<file path="config.mk">
export PLATFORM = ihp-sg13g2
export DESIGN_NAME = wrr_arbiter
export DESIGN_NICKNAME = d
export VERILOG_FILES = /design/src/rtl/wrr_arbiter.sv
export SDC_FILE = /design/constraint.sdc
export NUM_CORES = 1
export LEC_CHECK = 0
export BUFFER_PORTS_ARGS = -buffer_cell sg13g2_buf_2
export CAP_MARGIN = 10
export CORE_MARGIN = 17
export CORE_UTILIZATION = 40
export CTS_CLUSTER_SIZE = 4
export DETAILED_ROUTE_END_ITERATION = 10
export SKIP_CTS_REPAIR_TIMING = 1
export SYNTH_ARGS = -nofsm -noshare
export SYNTH_HDL_FRONTEND = slang
export SYNTH_SLANG_ARGS = --single-unit
</file>
<file path="constraint.sdc">
create_clock -name clk -period 2.4 [get_ports clk]
set_input_delay 0 -clock clk [delete_from_list [all_inputs] [get_ports clk]]
set_output_delay 0 -clock clk [all_outputs]
set_load 0.01 [all_outputs]
</file>
<file path="src/rtl/wrr_arbiter.sv">
// wrr_arbiter: weighted round-robin arbiter with registered one-hot grant and per-holder credit; `WRR_LOCK_EN adds a lock port.
module wrr_arbiter #(
    parameter int N = 4,
    parameter int W = 3,
    localparam int IW = (N > 1) ? $clog2(N) : 1
) (
    input  logic            clk,
    input  logic            reset_n,
    input  logic [N-1:0]    request,
    input  logic [N*W-1:0]  weight,
    input  logic            ack,
`ifdef WRR_LOCK_EN
    input  logic [N-1:0]    lock,
`endif
    output logic [N-1:0]    grant,
    output logic            grant_valid,
    output logic [IW-1:0]   grant_id
);
    typedef enum logic {IDLE, GRANT} state_t;
    state_t state_q, state_d;
    logic [IW-1:0] pointer_q, pointer_d, grant_id_q, grant_id_d, win;
    logic [W-1:0]  credit_q, credit_d, win_w;
    logic [N-1:0]  grant_q, grant_d, sel_req;
    logic          grant_valid_q, grant_valid_d, lock_g, withdraw, exhaust, rel, found;
    int            sel_ptr;
    always_ff @(posedge clk or negedge reset_n) begin
        if (!reset_n) begin
            state_q       <= IDLE;
            pointer_q     <= '0;
            credit_q      <= '0;
            grant_q       <= '0;
            grant_valid_q <= 1'b0;
            grant_id_q    <= '0;
        end else begin
            state_q       <= state_d;
            pointer_q     <= pointer_d;
            credit_q      <= credit_d;
            grant_q       <= grant_d;
            grant_valid_q <= grant_valid_d;
            grant_id_q    <= grant_id_d;
        end
    end
    always_comb begin
        state_d       = state_q;
        pointer_d     = pointer_q;
        credit_d      = credit_q;
        grant_d       = grant_q;
        grant_valid_d = grant_valid_q;
        grant_id_d    = grant_id_q;
`ifdef WRR_LOCK_EN
        lock_g        = lock[grant_id_q];
`else
        lock_g        = 1'b0;
`endif
        withdraw      = (state_q == GRANT) && !request[grant_id_q];
        exhaust       = (state_q == GRANT) && ack && (credit_q == W'(1)) && !lock_g;
        rel           = withdraw || exhaust;
        sel_ptr       = rel ? (int'(grant_id_q) + 1) % N : int'(pointer_q);
        sel_req       = request;
        // a withdrawing holder must not win the re-selection even if its bit glitches back
        if (withdraw) sel_req[grant_id_q] = 1'b0;
        found         = 1'b0;
        win           = '0;
        for (int k = 0; k < N; k++) begin
            if (!found && sel_req[(sel_ptr + k) % N]) begin
                found = 1'b1;
                win   = IW'((sel_ptr + k) % N);
            end
        end
        win_w = weight[win*W +: W];
        if (state_q == IDLE || rel) begin
            if (rel) pointer_d = IW'(sel_ptr);
            if (found) begin
                state_d       = GRANT;
                grant_d       = N'(1) << win;
                grant_valid_d = 1'b1;
                grant_id_d    = win;
                credit_d      = (win_w == '0) ? W'(1) : win_w;
            end else begin
                state_d       = IDLE;
                grant_d       = '0;
                grant_valid_d = 1'b0;
            end
        end else if (ack && credit_q > W'(1)) begin
            credit_d = credit_q - W'(1);
        end
    end
    assign grant       = grant_q;
    assign grant_valid = grant_valid_q;
    assign grant_id    = grant_id_q;
endmodule
</file>
# Word-level counts from Yosys, hierarchy flattened
# Cells that the tools add are included.
classes:
  addsub: 5
  n_mul: 1
  magnitude_cmp: 7
  eq_ne: 2
  shifts: 2
  n_mux: 32
  bitwise_logic: 8
  n_reduce_logical: 24
op_table:
  columns: ["operator", "count"]
  rows:
  - ["adder 32 x 3 -> 32 bit (second input constant)", 2]
  - ["adder 32 x 2 -> 32 bit (second input constant)", 1]
  - ["two-way mux 32 bit", 1]
  - ["< comparator 3 x 4 -> 1 bit (second input constant)", 4]
  - ["two-way mux 1 bit", 15]
  - ["two-way mux 3 bit", 4]
  - ["variable part select 12 x 5 -> 3 bit", 1]
  - ["binary-select mux 1 bit (select 2 bit)", 5]
  - ["OR reduction 2 bit", 5]
  - ["logical AND 1 bit", 8]
  - ["two-way mux 2 bit", 4]
  - ["two-way mux 4 bit", 2]
  - ["AND reduction 2 bit", 3]
  - ["bitwise AND 1 bit", 4]
  - ["bitwise AND 4 bit", 1]
  - ["logical NOT 1 bit", 4]
  - ["multiplier 2 x 2 -> 4 bit (second input constant)", 1]
  - ["NOT 4 bit", 1]
  - ["<< shifter 1 x 2 -> 4 bit (first input constant)", 1]
  - ["equality test 3 x 1 -> 1 bit (second input constant)", 1]
  - ["> comparator 3 x 1 -> 1 bit (second input constant)", 1]
  - ["logical NOT 3 bit", 1]
  - ["< comparator 2 x 3 -> 1 bit (second input constant)", 1]
  - ["subtractor 3 x 1 -> 3 bit (second input constant)", 1]
  - ["8 further kinds", 9]
word_totals:
  ff_bits: 12
  input_bits: 19
  output_inout_bits: 7
  elab_cells: 86

# Depth between registers and ports, before layout
logic_depth:
  depth_word: 27
  mapped_depth: 11
  ltp_nobuf: 9

# Worst setup path after synthesis
# Ideal clock, no wire load.
synth_timing:
  path_kind: "reg2reg"
  startpoint: "register grant_id_q[0] (netlist: grant_id[0])"
  endpoint: "register credit_q[0]"
  setup_time_ns: 0.138
  arrival_ns: 1.585
  t_required_ns: 2.262
  slack_ns: 0.677
  path_stages_with_launch: 12
  path_buffers: 2
  period_less_slack_ns: 1.723
  cell_sequence: "dfrbpq_1 > buf_16 > mux4_1 > o21ai_1 > a21o_2 > a21oi_2 > or3_1 > and2_1 > buf_8 > mux4_1 > or2_1 > a221oi_1"
synth_between:
  elab_chain_cells: 26
  word_cells_on_any_way: 54
  cone_classes: "4 x add/sub; 1 x mul; 2 x order compare; 1 x eq/ne; 1 x shift; 29 x mux; 2 x bitwise; 14 x reduce/logical"
synth_rtl:
  columns: ["element", "line", "rtl"]
  rows:
  - ["from (decl)", "21", "logic [IW-1:0] pointer_q, pointer_d, grant_id_q, grant_id_d, win;"]
  - ["from (signal assigned)", "40", "grant_id_q <= grant_id_d;"]
  - ["parallel branches: the longest is 26 deep, another holds adder 32 x 2 -> 32 bit", null, null]
  - ["to (signal assigned)", "37", "credit_q <= credit_d;"]
  - ["to (decl)", "22", "logic [W-1:0] credit_q, credit_d, win_w;"]
# Parallel ways; which one is timed is not known. The select of a mux whose other input is x is not followed.
# A chain may end at the register's enable or synchronous reset.

# Worst setup path after layout
# Ends and elaborated chain as after synthesis.

==> flow_metrics.env <==
export IMPL_ys_types=28
export IMPL_synthMuxAreaShare_pct=11.72
export IMPL_routedWlPerCell_um=23.35
export IMPL_vias=925
export IMPL_clockPowerShare_pct=5.6
export IMPL_n_tap_cell=0
export IMPL_worstSetupStartpoint="grant_id[0]"
export IMPL_gp_congestion=0.5112
export IMPL_grt_pass1_wl_mm=5.673
export IMPL_drc_errors=0
export IMPL_slew_viol_final=0
export IMPL_drv_fanout=0
export IMPL_yosysWarnings=1
export IMPL_synth_seq_cells=12
export IMPL_hpwl_mm=2.970
export IMPL_cts_tree="built"
export IMPL_cts_sinks=12
export IMPL_max_stage_delay_ps=240
export IMPL_min_period_over_period_pct=75.42
export IMPL_synth_fp_nets=141
export IMPL_synth_comb_area_leader="simple AND/OR/NAND/NOR gates"
export IMPL_synth_avg_cell_area_um2=14.34
export IMPL_overflow=0
export IMPL_vdd_ir_drop_max_mv=2.550
export IMPL_period_minus_slack_ps=1810
export IMPL_clk_insertion_delay_late_ps=170
export IMPL_dr_pass1_iters=4
export IMPL_clk_pin_slew_ps=70
export IMPL_synth_compound_area_share_pct=19.60
export IMPL_r2r_start="grant_id[0]"
export IMPL_antennaDiodeCount=0
export IMPL_die_w_um=100.1
export IMPL_tightest_slew_ps=299.0
export IMPL_p_switching_uw=393.4
export IMPL_grt_antenna_before_repair=0
export IMPL_yosysSeqAreaShare_pct=33.61
export IMPL_end_kind="flop"
export IMPL_cp_start_kind="flop"
export IMPL_area_growth_pct=11.20
export IMPL_dieArea_mm2=0.01003
export IMPL_syn_area_mm2=0.001749
export IMPL_leakage_uw=0.1329
export IMPL_max_freq_ghz=0.5524
export IMPL_synth_top_area_share_pct=33.61
export IMPL_route_antenna_remaining_nets=0
export IMPL_htreeDepth=1
export IMPL_intPower_uw=721.5
export IMPL_hp_class="in -> async"
export IMPL_status="complete, no violations"
export IMPL_grt_max_degree=9
export IMPL_routed_wl_mm=3.503
export IMPL_nNetsFinal=171
export IMPL_rows=16
export IMPL_power_frac_seq_pct=38.9
export IMPL_path_max_fanout=8
export IMPL_cp_slowest_cell="dfrbpq_1"
export IMPL_synth_cells=122
export IMPL_portBuffers=25
export IMPL_core_area_mm2=0.003977
export IMPL_p_comb_share_pct=55.6
export IMPL_finalPower_uw=1115
export IMPL_via_per_inst=6.167
export IMPL_root_buffer="buf_2"
export IMPL_yosys_area_share_simple_pct=24.59
export IMPL_crit_arrival_ps=1860
export IMPL_max_clock_path_buffers=2
export IMPL_cts_buffers=3
export IMPL_fp_dieH_um=100.1
export IMPL_final_hold_violation_count=0
export IMPL_grt_pass1_vias=984
export IMPL_critPathRequiredTime_ps=2450
export IMPL_swShare_pct=35.28
export IMPL_fin_tns_setup_ps=0
export IMPL_crit_chain="buf_1, xnor2_1, and2_1, nand2_1, a21oi_2, or3_1, and2_1, buf_1, mux2_1, o21ai_1, a221oi_1"
export IMPL_start_util_pct=43.98
export IMPL_maxCapViolCount=0
export IMPL_finalClockSkew_ps=9.133
export IMPL_synth_xor_area_share_pct=0.8299
export IMPL_rsz0062_at_grt="false"
export IMPL_drt_iter0_drc=46
export IMPL_io_pins=26
export IMPL_synth_area_leaders="dfrbpq_1 34%, mux4_1 6.5%, o21ai_1 6.2%"
export IMPL_setup_viol=0
export IMPL_drive_gt1_share_pct=20.67
export IMPL_maxSlewHeadroom_pct=88.07
export IMPL_grt_use_total_pct=5.188
export IMPL_synth_largest_area_cell="dfrbpq_1"
export IMPL_power_density_mw_per_mm2=573.2
export IMPL_critPathKind="reg -> reg"
cells in the final DEF (no fill, tap or decap):
cell type  netlist  routed
a21o_1           2       2
o21ai_1         12      12
a22oi_1          2       2
mux2_1           5       5
nor2_1          11      11
nand3_1          9       9
nand2b_1         6       6
nand2_2          1       1
xnor2_1          1       1
a21oi_1         11      11
mux4_1           3       3
buf_2            2      28
or2_1            3       3
and3_1           1       1
nand2_1          9       9
nor3_1           1       1
nand3b_1         1       1
nor2b_1          4       4
or3_1            1       1
dfrbpq_1        12      12
a221oi_1         4       4
buf_1            3       7
a21o_2           1       1
inv_1           11      11
and2_1           3       3
a21oi_2          1       1
synth_stat cells:
cell type	n
nand2_1	9
nand3_1	9
nor2b_1	4
buf_1	3
and2_1	3
mux4_1	3
dfrbpq_1	12
or3_1	1
a21oi_2	1
a21oi_1	11
nand3b_1	1
nor3_1	1
nand2b_1	6
o21ai_1	12
buf_8	1
buf_2	2
a21o_2	1
inv_1	11
nand2_2	1
and3_1	1
a21o_1	2
a221oi_1	4
nor2_1	11
xnor2_1	1
mux2_1	5
buf_16	1
or2_1	3
a22oi_1	2
per-stage QoR:
stage | hold slack [ps] | worst slack, ps | area (um2) | instances | util, %
after global placement | 239.9 | 616.6 | 1918 | 147 | 48.22
final | 64.96 | 589.8 | 1945 | 150 | 48.91
after floorplan | 97.01 | 676.8 | 1749 | 122 | -
after global routing | 64.13 | 394.0 | 1945 | 150 | 48.91
after detailed placement | 241.8 | 603.7 | 1918 | 147 | 48.22
after CTS | 66.76 | 592.8 | 1945 | 150 | 48.91
area by class of cell:
type	count	area, um2
multi-input combinational	92	992.5
timing repair buffer	32	277.6
clock buffer	3	27.22
fill	252	2032
sequential	12	587.9
inverter	11	59.88
metal layers:
metal | wire length (um) | track usage (%) | vias up | share of wire (%)
Metal2 | 1615 | 11.80 | 414 | 46
Metal3 | 1786 | 9.231 | 19 | 51
Metal1 | - | - | 492 | -
Metal4 | 100 | 0 | 0 | 2.9
Metal5 | 0 | 0 | - | 0
flip-flops by register name, summed over array words and instances, names as in the netlist:
signal	count
grant	4
pointer_q	2
credit_q	3
grant_valid	1
grant_id	2
cell families after synthesis:
group,after synthesis
AO/OA/AOI/OAI,33
XOR/XNOR,1
buffers and inverters,18
flip-flops,12
multiplexers,8
AND/OR/NAND/NOR,50
path summary, 6_finish.rpt:
path,cells past startpoint,slack (ps),endpoint
max reg2reg,11,590,credit_q[0]
min reg2reg,2,310,grant[0]
min,1,60,credit_q[1]
max in group asynchronous,2,2110,pointer_q[1]
max,11,590,credit_q[0]
min in group clk,4,150,credit_q[0]
power by group through the flow:
stage          clock, uW  sequential, uW  combinational [uW]
2_1_floorplan          0             434                 533
3_3_place_gp           0             435                 610
3_5_place_dp           0             439                 616
4_1_cts             63.6             434                 618
5_1_grt             70.3             441                 688
6_report            61.9             433                 620
worst max-delay path, delay by kind of cell (launching register included):
family                    cells  cell delay, ps
AOI/OAI and AO/OA             3             270
xor gates and xnor gates      1             140
buffers and inverters         2             380
DFF                           1             240
muxes                         1             190
and+or+nand+nor               4             460
No activity file was read; power rests on OpenSTA's default activity.
